[src/rtl/uart_pkg.sv]
// Shared widths and limits for the UART receive path, plus the prescale
// normalisation used wherever the oversampling ratio is consumed.
package uart_pkg;

  localparam int PRESCALE_W = 5;
  localparam int BIT_CNT_W  = 4;

  localparam logic [PRESCALE_W-1:0] MIN_PRESCALE = 5'd8;
  localparam logic [BIT_CNT_W-1:0]  BIT_CNT_MAX  = 4'd15;

  // Odd ratios are rounded down to even, anything below the minimum is clamped up.
  function automatic logic [PRESCALE_W-1:0] eff_prescale(input logic [PRESCALE_W-1:0] raw);
    logic [PRESCALE_W-1:0] even;
    even = {raw[PRESCALE_W-1:1], 1'b0};
    return (even < MIN_PRESCALE) ? MIN_PRESCALE : even;
  endfunction

endpackage

[src/rtl/uart_sync.sv]
// Multi-flop synchroniser for an asynchronous single-bit input; the whole
// chain loads rst_val on reset so the output is defined from the first cycle.
module uart_sync #(
  parameter int STAGES = 2
) (
  input  logic clk,
  input  logic rst,
  input  logic d,
  input  logic rst_val,
  output logic q
);

  logic [STAGES-1:0] chain;

  always_ff @(posedge clk) begin
    if (rst) begin
      chain <= {STAGES{rst_val}};
    end else begin
      chain <= {chain[STAGES-2:0], d};
    end
  end

  assign q = chain[STAGES-1];

endmodule

[src/rtl/uart_rx_sampler.sv]
// UART receive front-end: line synchroniser, edge/bit pacing counters and a
// 3-sample mid-bit majority vote for the receive FSM.
module uart_rx_sampler
  import uart_pkg::*;
#(
  parameter int SYNC_STAGES = 2
) (
  input  logic                  clk,
  input  logic                  rst,
  input  logic                  RX_IN,
  input  logic [PRESCALE_W-1:0] Prescale,
  input  logic                  counter_enable,
  input  logic                  data_sample_en,
  output logic                  rx_sync,
  output logic [PRESCALE_W-1:0] edge_count,
  output logic [BIT_CNT_W-1:0]  bit_count,
  output logic                  sampled_bit,
  output logic                  sample_valid,
  output logic                  prescale_err
);

  logic [PRESCALE_W-1:0] p_eff;
  logic [PRESCALE_W-1:0] p_last;
  logic [PRESCALE_W-1:0] half;
  logic [PRESCALE_W-1:0] half_m1;
  logic [PRESCALE_W-1:0] half_p1;
  logic                  at_s0;
  logic                  at_s1;
  logic                  at_s2;
  logic                  s0;
  logic                  s1;
  logic                  got_s0;
  logic                  got_s1;
  logic                  vote;

  assign prescale_err = (Prescale < MIN_PRESCALE) || Prescale[0];

  assign p_eff   = eff_prescale(Prescale);
  assign p_last  = p_eff - 5'd1;
  assign half    = {1'b0, p_eff[PRESCALE_W-1:1]};
  assign half_m1 = half - 5'd1;
  assign half_p1 = half + 5'd1;

  uart_sync #(
    .STAGES (SYNC_STAGES)
  ) u_sync (
    .clk     (clk),
    .rst     (rst),
    .d       (RX_IN),
    .rst_val (1'b1),
    .q       (rx_sync)
  );

  // A shrinking prescale can leave edge_count beyond the new wrap point, hence >=.
  always_ff @(posedge clk) begin
    if (rst || !counter_enable) begin
      edge_count <= '0;
      bit_count  <= '0;
    end else if (edge_count >= p_last) begin
      edge_count <= '0;
      if (bit_count != BIT_CNT_MAX) begin
        bit_count <= bit_count + 4'd1;
      end
    end else begin
      edge_count <= edge_count + 5'd1;
    end
  end

  assign at_s0 = data_sample_en && (edge_count == half_m1);
  assign at_s1 = data_sample_en && (edge_count == half);
  assign at_s2 = data_sample_en && (edge_count == half_p1);

  // The third sample feeds the vote directly, so the result is visible at P/2+2.
  assign vote = (s0 & s1) | (s0 & rx_sync) | (s1 & rx_sync);

  // got_s0/got_s1 require the three captures on consecutive enabled cycles,
  // so any drop of data_sample_en discards a partial bit.
  always_ff @(posedge clk) begin
    if (rst) begin
      s0           <= 1'b1;
      s1           <= 1'b1;
      got_s0       <= 1'b0;
      got_s1       <= 1'b0;
      sampled_bit  <= 1'b1;
      sample_valid <= 1'b0;
    end else begin
      got_s0       <= at_s0;
      got_s1       <= at_s1 && got_s0;
      sample_valid <= at_s2 && got_s1;
      if (at_s0) begin
        s0 <= rx_sync;
      end
      if (at_s1) begin
        s1 <= rx_sync;
      end
      if (at_s2 && got_s1) begin
        sampled_bit <= vote;
      end
    end
  end

endmodule

[config.mk]
export PLATFORM = asap7
export DESIGN_NAME = uart_rx_sampler
export DESIGN_NICKNAME = d
export VERILOG_FILES = /design/src/rtl/uart_pkg.sv /design/src/rtl/uart_sync.sv /design/src/rtl/uart_rx_sampler.sv
export SDC_FILE = /design/constraint.sdc
export NUM_CORES = 1
export LEC_CHECK = 0
export BUFFER_PORTS_ARGS = -buffer_cell BUFx2_ASAP7_75t_R
export CORE_ASPECT_RATIO = 1.5
export CORE_MARGIN = 1
export CORE_UTILIZATION = 50
export CORNER = WC
export CTS_BUF_LIST = BUFx4_ASAP7_75t_R
export CTS_CLUSTER_SIZE = 25
export DETAILED_ROUTE_END_ITERATION = 10
export GPL_ROUTABILITY_DRIVEN = 0
export GPL_TIMING_DRIVEN = 0
export HOLD_SLACK_MARGIN = 6.0
export PLACE_DENSITY_LB_ADDON = 0.15
export REMOVE_ABC_BUFFERS = 1
export SLEW_MARGIN = 20
export SYNTH_ARGS = -nofsm -noshare
export SYNTH_HDL_FRONTEND = slang
export SYNTH_SLANG_ARGS = --single-unit
[constraint.sdc]
# times in ps, capacitances in fF
create_clock -name clk -period 570 [get_ports clk]
set_clock_uncertainty 20 [all_clocks]
set_input_delay 85.5 -clock clk [delete_from_list [all_inputs] [get_ports clk]]
set_output_delay 85.5 -clock clk [all_outputs]
set_load 2 [all_outputs]
---- Yosys cells after proc, flatten, opt, wreduce, memory -nomap -nowiden ----
Index checks and enable logic that the tools add are counted.
operators by class
  bitwise operators ....................... 5
  shift-type cells ........................ 0
  multipliers ............................. 0
  mux-type cells .......................... 1
  equal/unequal tests ..................... 4
  reductions and logical operators ........ 10
  $add $sub $neg .......................... 5
  div/mod/pow operators ................... 0
  order comparisons ....................... 3
operators by type and width
  cell                 number
  $eq 5x5->1           2
  $lt 5x4->1 const B   2
  $add 4x1->5 const B  1
  $add 5x1->5 const B  1
  $eq 5x4->1           1
  $ge 5x5->1           1
  $logic_and 1x1->1    5
  $mux 5               1
  $sub 4x1->5 const B  1
  $sub 5x1->5 const B  1
  $add 4x1->4 const B  1
  $ne 4x4->1 const B   1
  $and 1x1->1          3
  $logic_or 1x1->1     2
  $or 1x1->1           2
  $reduce_and 2->1     1
  $reduce_or 2->1      1
  $logic_not 1->1      1
storage, ports and cells
  bits of input ports ..................... 10
  flip-flop bits (word level) ............. 17
  word-level logic and storage cells ...... 37
  ROM bits ................................ 0
  output and inout bits ................... 13
  memories ................................ 0
  bits in latches ......................... 0
  bits in writable memories ............... 0

---- Longest topological paths before layout ----
Gate-level depths: netlist (run 1).
  depth after elaboration ................. 6
  gate-level depth with buffers ........... 9
  mapped depth without buffers ............ 6

---- By module ----
Synthesis (run 1) repeated with hierarchy kept, for this count alone.
second synthesis, totals
  cell total of the unflattened synthesis .. 132
  area, all modules ....................... 16.053 µm²
modules (own cells, without submodules)
  module           area an instance (µm²)  times used  sequential area each (µm²)  cells each
  uart_rx_sampler  14.988                  1           4.374                       124
  uart_sync        1.064                   1           0.583                       8

---- Worst setup path after synthesis (run 1) ----
OpenSTA, ideal clock, no wires.
  path kind ............................... input port to flip-flop
  start point ............................. input Prescale[3]
  end point ............................... register bit_count[2]
  arrival ................................. 401.4 ps
  buffers on the path ..................... 3
  required time ........................... 523.1 ps
  slack ................................... 121.7 ps
  stages on the path ...................... 9
  setup time .............................. 26.9 ps
  path through ............................ BUFx6f -> OR3x1 -> AND2x4 -> OA22x2 -> OA22x2 -> BUFx3 -> OAI21x1 -> OA211x2 -> BUFx6f
on the way
  word-level cells in the longest chain between the ends .. 5
ends and longest elaborated chain
  element                              line                   RTL
  start, declared                      uart_rx_sampler.sv:11  input logic [PRESCALE_W-1:0] Prescale,
  $lt 5x4->1                           uart_pkg.sv:15         return (even < MIN_PRESCALE) ? MIN_PRESCALE : even;
  $mux 5 *                             uart_pkg.sv:15
  $sub 5x1->5 *                        uart_rx_sampler.sv:39  assign p_last = p_eff - 5'd1;
  $ge 5x5->1 *                         uart_rx_sampler.sv:59  end else if (edge_count >= p_last) begin
  $reduce_and 2->1 (no source line) *  -
  end signal, assigned                 uart_rx_sampler.sv:62  bit_count <= bit_count + 4'd1;
  end, declared                        uart_rx_sampler.sv:16  output logic [BIT_CNT_W-1:0] bit_count,
Mark *: on every way between the ends. The rest lies on a longest branch, timed or not.
A chain may end at the register's enable or synchronous reset.

---- Worst setup path after layout (run 1) ----
  start point ............................. register edge_count[1]
  end point ............................... register bit_count[2]
on the way
  word-level cells in the longest chain between the ends .. 2
ends and longest elaborated chain
  element                            line                   RTL
  start, declared                    uart_rx_sampler.sv:15  output logic [PRESCALE_W-1:0] edge_count,
  start signal, assigned             uart_rx_sampler.sv:65  edge_count <= edge_count + 5'd1;
  $ge 5x5->1                         uart_rx_sampler.sv:59
  $reduce_and 2->1 (no source line)  -
No other way between the ends.

==> results of run 1 <==
-- cell families (layout without fill, tap and decap cells) --
group,count (synthesis),in the layout,share of synthesized area
AND/OR/NAND/NOR,40,40,0.250
XOR/XNOR,8,8,0.0869
flip-flops,17,17,0.332
adder cells (fa/ha/maj),3,3,0.0264
buffers and inverters,26,45,0.102
AO/OA/AOI/OAI,24,24,0.203
-- area by class of cell --
type | instances | area, µm² | area share
Inverter | 19 | 0.831 | 0.0471
Timing Repair Buffer | 22 | 1.60 | 0.0908
Sequential cell | 17 | 4.96 | 0.281
Multi-Input combinational cell | 75 | 8.46 | 0.479
Clock buffer | 4 | 0.408 | 0.0231
Tap cell | 48 | 1.40 | 0.0793
-- report_power, final --
part / leakage [nW] / switching, mW / total (mW) / internal (mW)
clock network: 6.60 / 0.00846 / 0.0183 / 0.00985
registers: 47.1 / 0.000377 / 0.0285 / 0.0281
logic: 155 / 0.00387 / 0.00797 / 0.00394
-- cells in the final DEF (no fill, tap or decap), types with 2 or more instances in the layout --
master,netlist,final
OA211x2,3,3
OAI21x1,6,6
MAJx2,3,3
BUFx4,0,4
DFFHQNx1,17,17
OA22x2,2,2
AND3x1,7,7
NOR2x1,2,2
BUFx2,3,22
INVx1,19,19
XNOR2x2,6,6
OR2x2,5,5
NAND2x1,8,8
OR3x1,8,8
AND2x2,3,3
AO21x1,7,7
AND4x1,2,2
-- metal layers --
metal  share of wire  up-vias  wire length [µm]
M4             0.054       20                13
M6                 0        0                 0
M3              0.52       38               125
M7                 0        -                 0
M2              0.35      541                85
M1                 -      428                 -
M5             0.062        2                15
-- critical path, cell delays in order, from the launching register on --
cell,delay [ps]
DFFHQNx1,116
MAJx2,63
MAJx2,42
OA22x2,61
OR3x1,61
OA211x2,52
-- flip-flops by register name, indices dropped and copies added, names as in the netlist --
name / flops
bit_count: 4
edge_count: 5
got_s0: 1
got_s1: 1
s0: 1
s1: 1
sample_valid: 1
sampled_bit: 1
u_sync.chain: 2
-- path summary, 6_finish.rpt --
path / startpoint / endpoint / slack (ps) / cells past startpoint
worst max register to register: edge_count[1] / bit_count[2] / 149 / 5
worst min-delay path: RX_IN / u_sync.chain[0] / 27 / 2
worst min register to register: u_sync.chain[0] / u_sync.chain[1] / 49 / 1
worst max-delay path: edge_count[1] / bit_count[2] / 149 / 5
-- per-stage QoR --
step                      setup slack (ps)  power, mW  instance area, µm²  hold WS, ps  utilization
after floorplan                        156     0.0351                14.2         47.3            -
after global placement                 101     0.0374                17.2         48.2        0.601
after detailed placement              97.0     0.0375                17.2         49.3        0.601
after CTS                              149     0.0549                17.7         27.8        0.615
after global routing                   139     0.0560                17.7         26.9        0.615
final                                  149     0.0548                17.7         27.5        0.615
==> summary.md, run 1 <==
| Metric | Value |
|---|---|
| M4 Use GR | 0.0187 |
| Port Buffers | 22 |
| Worst min path class | in -> reg |
| Asr flop ratio synth | 0 |
| # Post-CTS Setup Buffers | 0 |
| Seq/Total Area, Yosys | 0.332 |
| Required time of the critical path | 618 ps |
| Max-Cap Viols | 0 |
| Inserted Clock Buffers | 3 |
| Synth Warn # | 1 |
| Initial core utilization | 0.520 |
| # IOs | 23 |
| Crit path kind | reg -> reg |
| Cells after DPL | between 150 and 200 |
| Top Usage Layer GRT | M3 |
| VDD IR max | roughly 1400 µV |
| Final Slew Violations | 0 |
| Period utilization | 0.739 |
| Minimum clock period | between 400 and 500 ps |
| Syn avg cell area | 0.127 µm² |
| Pre-antenna DRT Iters | 2 |
| Worst-path clk slew | 30 ps |
| Final setup viols | 0 |
| Largest cells by area after synthesis | DFFHQNx1 33%, XNOR2x2 6.4%, INVx1 5.6% |
| Core area | 28.7 µm² |
| Worst setup EP type | flop |
| Clock Latency Late Sink | just over 70 ps |
| Htree depth | 1 |
| #FFs+latches synth | 17 |
| Synthesized instance count | 118 |
| Drt via density | 5.56 |
| Nature of the critical path startpoint | flop |
| Maximum clock path buffer count | 2 |
| Clk root buf | BUFx4 |
| Non-Filler Instances | between 150 and 200 |
| Largest area contributor in the netlist | DFFHQNx1 |
| Grt total ovfl | 0 |
| Leakage | 209 nW |
| Initial DRC Count | 5 |
| Share of the synthesized area in the top cell type | 0.332 |
| DRT Wirelength | 241 µm |
| Post-route DRC | 0 |
| Hold Vio Cnt, Final | 0 |
| Antenna diodes | 0 |
| M3 global-route usage | 0.118 |
| Detail Placement HPWL | 195 µm |
| RSZ-0062 raised after global routing | no |
| Vias post-DR | 1029 |
| Outcome | completed |
| First-pass GRT wire length | 414 µm |
| Height of the chip | 8.69 µm |
| Fillers | 174 |
| Worst slew margin | 0.557 |
| Synth cell count leaders | 19 x INVx1, 17 x DFFHQNx1, 8 x NAND2x1, 8 x OR3x1 |
| Max Clk Rate | 2380 MHz |
| Hold-fix buffers, CTS | 0 |
| Power per cell area | 3100 mW/mm² |
| Die footprint | 56.2 µm² |
| Tot GR Track Use | 0.0556 |
| GR Layer Usage M2 | 0.106 |
| Number of global-route vias before repair | around 1100 |
| Library cells used by synthesis | 31 |
| Clk sinks | 17 |
| Top-count cell post-synth | INVx1 |
| Antenna-violating nets left | 0 |
| Actual slew at the worst max-slew pin | 142 ps |
| Gates resized, CTS repair | 0 |
| Setup_tns | 0 ps |
| # nets final | 148 |
| CTS tree | built |
| Top fanout value on the critical path | 11 |
| Avg WL per Cell | 1.30 µm |
| Ys flop type | DFFHQNx1 |
| Rows | 24 |
| Largest net degree at the start of global routing | 12 |
| Synthesized area | 14.9 µm² |
| Die width | 6.46 µm |
| Area delta synth->final | 18.3% |
| Layout cell share with drive strength beyond 1 | 0.394 |
| WP data arrival | 469 ps |
Power figures use the tool's default switching activity.
==> inputs of run 2 (changes only) <==
==> constraint.sdc (replaced) <==
# times in ps, capacitances in fF
create_clock -name clk -period 380 [get_ports clk]
set_clock_uncertainty 20 [all_clocks]
set_input_delay 57 -clock clk [delete_from_list [all_inputs] [get_ports clk]]
set_output_delay 57 -clock clk [all_outputs]
set_load 2 [all_outputs]
==> summary.md, run 2 (synthesized netlist as in run 1, its figures left out) <==
| Metric | Value |
|---|---|
| Layout cell share with drive strength beyond 1 | 0.456 (+0.0622) |
| M3 routed WL | 136 µm (+8.8%) |
| Nature of the critical path startpoint | flop |
| Clk root buf | BUFx4 |
| Vias post-DR | 1097 (+6.6%) |
| Post-route DRC | 0 (unchanged) |
| Commonest cells after routing, fill and taps aside | 30 x BUFx2, 18 x INVx1, 16 x DFFHQNx1 |
| Leakage | 232 nW (+11%) |
| Final worst slack | -4.47 ps (-154 ps) |
| Avg WL per Cell | 1.27 µm (-2.2%) |
| Crit path kind | reg -> reg |
| Switching part of the total | 0.232 (+0.000362) |
| Rows | 24 (unchanged) |
| Worst path cell trace | OR3x1, AO31x2, OR5x1, OR3x1, INVx1 |
| CTS tree | built |
| Tot GR Track Use | 0.0601 (+0.00449) |
| Clock Latency Late Sink | 72 ps (about the same) |
| M4 Routed Length | 14 µm (+7.7%) |
| Int Pwr | 0.0634 mW (+51%) |
| Worst slew margin | 0.715 (+0.158) |
| Power per cell area | 4440 mW/mm² (+43%) |
| # IOs | 23 (unchanged) |
| Worst-path clk slew | 31 ps (about the same) |
| Fillers | 165 (-5.2%) |
| Die footprint | 56.2 µm² (unchanged) |
| Top fanout value on the critical path | 6 (-5) |
| Worst setup EP type | flop |
| Crit path buffers/inverters | 1 (+1) |
| WL M2 | 86 µm (+1.2%) |
| Die width | 6.46 µm (unchanged) |
| Max-Cap Viols | 0 (unchanged) |
| Net Sw Power | 0.0192 mW (+52%) |
| Largest net degree at the start of global routing | 10 (-2) |
| Grt total ovfl | 0 (unchanged) |
| Crit path max-delay family | simple AND/OR/NAND/NOR gates |
| Biggest register | edge_count |
| RSZ-0062 raised after global routing | yes |
| Final Slew Violations | 0 (unchanged) |
| Core area | 28.7 µm² (unchanged) |
| WP data arrival | 419 ps (-49 ps) |
| Top Registers | edge_count (5), bit_count (4), u_sync.chain (2) |
| Area delta synth->final | 25.1% |
| Logic pwr share | 0.156 (+0.011) |
| Number of global-route vias before repair | 1126 (+6.2%) |
| Htree depth | 1 (unchanged) |
| Hold Vio Cnt, Final | 0 (unchanged) |
| CP max stage cell | DFFHQNx2 |
| Antenna-violating nets left | 0 (unchanged) |
| Required time of the critical path | 415 ps (-203 ps) |
| Setup_tns | -4.47 ps (-4.47 ps) |
| Initial core utilization | 0.520 (unchanged) |
| DRT Wirelength | 251 µm (+4.1%) |
| Worst min path class | in -> reg |
| Height of the chip | 8.69 µm (unchanged) |
| CP peak stage delay | 113 ps (-2 ps) |
| Failing checks | negative setup slack |
| Final setup viols | 1 (+1) |
| Clock share of power | 0.331 (-0.003) |
| Minimum clock period | 384 ps (-36.5 ps) |
| Port Buffers | 22 (unchanged) |
| Pre-antenna DRT Iters | 2 (unchanged) |
| Seq pwr share | 0.514 (-0.006) |
| Cell area after layout | 18.7 µm² (+5.8%) |
| Inserted Clock Buffers | 3 (unchanged) |
| Critical path's most frequent cell | OR3x1 |
| Max Clk Rate | 2600 MHz (+9.5%) |
| Period utilization | 1.01 (+0.273) |
| Detail Placement HPWL | 195 µm (unchanged) |
| Initial DRC Count | 10 (+5) |
| Drt via density | 5.57 (+0.11%) |
| # nets final | 160 (+8.1%) |
| Commonest non-fill, non-tap cell in the layout | BUFx2 |
| Dpl cell area | 17.2 µm² (unchanged) |
| Max reg flops | 5 (unchanged) |
| Actual slew at the worst max-slew pin | 91.1 ps (-50.5 ps) |
| Outcome | complete, but fails checks |
| Clk sinks | 17 (unchanged) |
| Antenna diodes | 0 (unchanged) |
| VDD IR max | 2120 µV (+48%) |
| Maximum clock path buffer count | 2 (unchanged) |
| First-pass GRT wire length | 446 µm (+7.7%) |
-- run 2: cell type report --
class | instances | area, µm² | share of cell area
clock buffers | 4 | 0.408 | 0.0219
inverters | 19 | 0.846 | 0.0453
multi-input cells | 75 | 8.46 | 0.453
flip-flops and latches | 17 | 4.97 | 0.266
well taps | 48 | 1.40 | 0.0749
repair buffers | 34 | 2.60 | 0.139
-- run 2: metrics by stage --
| step | util | power [mW] | worst slack (ps) | hold WS (ps) | std cells |
|---|---|---|---|---|---|
| 2_1_floorplan | - | 0.0525 | -19.4 | 32.3 | 111 |
| 3_5_place_dp | 0.601 | 0.0562 | -64.5 | 49.3 | 181 |
| 3_3_place_gp | 0.601 | 0.0560 | -60.2 | 48.2 | 181 |
| 6_report | 0.651 | 0.0829 | -4.47 | 21.6 | 197 |
| 5_1_grt | 0.651 | 0.0849 | -14.7 | 23.1 | 197 |
| 4_1_cts | 0.647 | 0.0829 | -4.51 | 22.4 | 196 |
-- run 2: power groups by stage --
stage | clock [mW] | combinational [mW] | sequential [mW]
4_1_cts | 0.0276 | 0.0128 | 0.0425
5_1_grt | 0.0287 | 0.0136 | 0.0426
3_5_place_dp | 0 | 0.0119 | 0.0443
6_report | 0.0274 | 0.0129 | 0.0426
2_1_floorplan | 0 | 0.00828 | 0.0442
3_3_place_gp | 0 | 0.0117 | 0.0443
-- run 2: tightest hold or removal path, stage by stage --
cell and delay, ps:
BUFx2 19, BUFx2 37, NOR2x1 23
-- run 2: worst paths after layout --
| check | depth (start not counted) | startpoint | to | slack, ps |
|---|---|---|---|---|
| max | 5 | edge_count[3] | got_s1 | -4 |
| min | 3 | rst | sample_valid | 22 |
| max reg2reg | 5 | edge_count[3] | got_s1 | -4 |
| min reg2reg | 1 | u_sync.chain[0] | u_sync.chain[1] | 51 |
-- run 2: routing by layer --
layer	track usage	vias up	share of wire
M7	0	-	0
M6	0	0	0
M5	0.0271	0	0.056
M4	0.0210	19	0.056
M3	0.129	44	0.54
M2	0.114	583	0.34
M1	-	451	-
-- run 2: what timing repair did --
action,4_1_cts,5_1_grt
setup endpoints to repair,9,4
resized for setup,1,2
setup buffers,9,1
hold buffers,2,0
endpoints found under the hold margin,3,0
pin swaps,4,2
==> inputs of run 3 (changes only) <==
--- a/config.mk
+++ b/config.mk
@@ -21,4 +21,6 @@
 export SLEW_MARGIN = 20
 export SYNTH_ARGS = -nofsm -noshare
 export SYNTH_HDL_FRONTEND = slang
+export SYNTH_HIERARCHICAL = 1
+export SYNTH_MINIMUM_KEEP_SIZE = 0
 export SYNTH_SLANG_ARGS = --single-unit
==> summary.md, run 3 <==
| Metric | Value |
|---|---|
| Clk root buf | BUFx4 |
| Largest area contributor in the netlist | DFFHQNx1 |
| Required time of the critical path | 428 ps (+14 ps) |
| Post-route DRC | 0 (unchanged) |
| Clock share of power | 0.322 (-0.009) |
| WL M2 | 86 µm (unchanged) |
| Top-count cell post-synth | INVx1 |
| Commonest non-fill, non-tap cell in the layout | BUFx2 |
| Power per cell area | 4310 mW/mm² (-2.9%) |
| Clock Latency Late Sink | 72 ps (about the same) |
| Total power | 0.0850 mW (+2.6%) |
| Logic pwr share | 0.173 (+0.017) |
| Height of the chip | 8.94 µm (+2.8%) |
| Antenna-violating nets left | 0 (unchanged) |
| Switching part of the total | 0.239 (+0.00688) |
| Crit path kind | reg -> reg |
| Final setup viols | 14 (+13) |
| Detail Placement HPWL | 209 µm (+7.1%) |
| Area delta synth->final | 23.0% |
| Final worst slack | -30.4 ps (-25.9 ps) |
| Pre-antenna DRT Iters | 3 (+1) |
| Largest cells by area after synthesis | DFFHQNx1 31%, XNOR2x2 6.0%, INVx1 5.7% |
| Synth cell count leaders | 21 x INVx1, 17 x DFFHQNx1, 10 x NAND2x1 |
| Net Sw Power | 0.0203 mW (+5.7%) |
| Top fanout value on the critical path | 5 (-1) |
| CTS tree | built |
| Clk sinks | 17 (unchanged) |
| Actual slew at the worst max-slew pin | 92.4 ps (+1.25 ps) |
| DRT Wirelength | 266 µm (+6.0%) |
| Commonest cells after routing, fill and taps aside | 28 x BUFx2, 19 x INVx1, 15 x DFFHQNx1 |
| Worst Hold Path Cells | 3 (unchanged) |
| Drt via density | 5.43 (-2.5%) |
| Initial DRC Count | 32 (+22) |
| Period utilization | 1.08 (+0.0681) |
| Worst-path clk slew | 30 ps (about the same) |
| Top Registers | edge_count (5), bit_count (4), u_sync/chain (2) |
| Max reg flops | 5 (unchanged) |
| M3 routed WL | 145 µm (+6.6%) |
| Nature of the critical path startpoint | flop |
| Seq pwr share | 0.505 (-0.009) |
| Biggest register | edge_count |
| Failing checks | negative setup slack |
| #FFs+latches synth | 17 (unchanged) |
| RSZ-0062 raised after global routing | yes |
| Minimum clock period | 410 ps (+25.9 ps) |
| Cells on worst reg2reg path | 5 (unchanged) |
| Maximum clock path buffer count | 2 (unchanged) |
| WP data arrival | 459 ps (+39 ps) |
| Port Buffers | 22 (unchanged) |
| Layout cell share with drive strength beyond 1 | 0.460 (+0.00375) |
| Outcome | complete, but fails checks |
| Library cells used by synthesis | 32 (+3.2%) |
| Rows | 25 (+4.2%) |
| Worst slew margin | 0.711 (-0.00391) |
| Final Slew Violations | 0 (unchanged) |
| Die width | 6.63 µm (+2.6%) |
| Placement Setup Slack | -87.2 ps (-22.7 ps) |
| Asr flop ratio synth | 0 (unchanged) |
| VDD IR max | 1510 µV (-29%) |
| # nets final | 174 (+8.8%) |
| Vias post-DR | 1156 (+5.4%) |
| Number of global-route vias before repair | 1159 (+2.9%) |
| # IOs | 23 (unchanged) |
| Synth Warn # | 33 (+32) |
| Largest net degree at the start of global routing | 11 (+1) |
| Max Clk Rate | 2440 MHz (-6.3%) |
| Synthesized instance count | 132 (+12%) |
| Hold Vio Cnt, Final | 0 (unchanged) |
| Avg WL per Cell | 1.25 µm (-2.0%) |
| Seq/Total Area, Yosys | 0.309 (-0.0232) |
| M4 Routed Length | 23 µm (+64%) |
| Worst setup EP type | flop |
| Setup_tns | -268 ps (-263 ps) |
| Max-Cap Viols | 0 (unchanged) |
| Htree depth | 1 (unchanged) |
| Syn avg cell area | 0.122 µm² (-3.9%) |
| Int Pwr | 0.0645 mW (+1.7%) |
| Grt total ovfl | 0 (unchanged) |
| Inserted Clock Buffers | 3 (unchanged) |
| Leakage | 245 nW (+5.8%) |
| Ys flop type | DFFHQNx1 |
| Worst min path class | in -> reg |
| Core area | 31.0 µm² (+8.0%) |
| Antenna diodes | 0 (unchanged) |
| Initial core utilization | 0.518 (-0.00221) |
| Die footprint | 59.2 µm² (+5.5%) |
| Tot GR Track Use | 0.0614 (+0.00138) |
| Fillers | 183 (+11%) |
| Synthesized area | 16.1 µm² (+7.5%) |
| First-pass GRT wire length | 466 µm (+4.5%) |
| Share of the synthesized area in the top cell type | 0.309 (-0.0232) |
run 3: cell count changes in the layout (fill, tap and decap cells not counted), sizes merged, moves of 3 or more:
cell  change
OR4       +5
NOR2      +4
AND2      +3
INV       +3
run 3: worst paths after layout:
path	from	end	slack, ps
max	edge_count[2]	bit_count[2]	-30
min	counter_enable	bit_count[1]	23
max reg2reg	edge_count[2]	bit_count[2]	-30
min reg2reg	got_s0	got_s1	65
run 3: kinds of logic after synthesis:
family / count (synthesis) / synth area share
AOI/OAI and AO/OA: 27 / 0.209
xor gates and xnor gates: 7 / 0.0699
adders and majority gates: 1 / 0.00817
buffers and inverters: 28 / 0.106
DFF: 17 / 0.309
other: 1 / 0.00272
and+or+nand+nor: 51 / 0.295
run 3: final cells by class:
type,instances,area [µm²],area share
multi-input combinational,86,9.35,0.473
sequential,17,4.99,0.253
timing repair buffer,32,2.45,0.124
tap,50,1.46,0.0739
inverter,22,1.01,0.0510
clock buffer,4,0.408,0.0207
tie,2,0.0875,0.00443
run 3: repair_timing:
item,CTS,global route
pin swaps,6,1
resized for setup,2,2
setup endpoints to repair,14,15
endpoints found under the hold margin,3,0
hold buffers,2,0
setup buffers,8,0
run 3: per-layer routing:
metal,GRT usage,up-vias,share of wire
M7,0,-,0
M6,0,0,0
M5,0.0259,0,0.038
M4,0.0233,13,0.086
M3,0.138,48,0.55
M2,0.109,596,0.32
M1,-,499,-
run 3: critical path: stages (launching register included):
cell and delay (ps):
DFFHQNx2 98, OR4x1 56, OA211x2 55, OA222x2 58
OR4x1 67, OA211x2 52
run 3: metrics by stage:
stage                     cells   util  area [µm²]  hold slack [ps]
after floorplan             127      -        15.4             32.1
final                       213  0.637        19.7             23.3
after global routing        213  0.637        19.7             23.7
after CTS                   213  0.636        19.7             23.4
after detailed placement    199  0.595        18.4             63.4
after global placement      199  0.595        18.4             62.7
run 3: power groups by stage:
stage | Clock (mW) | Sequential [mW] | Combinational [mW]
5_1_grt | 0.0293 | 0.0429 | 0.0155
4_1_cts | 0.0279 | 0.0429 | 0.0148
3_3_place_gp | 0 | 0.0446 | 0.0137
6_report | 0.0274 | 0.0429 | 0.0147
2_1_floorplan | 0 | 0.0445 | 0.00970
3_5_place_dp | 0 | 0.0446 | 0.0138
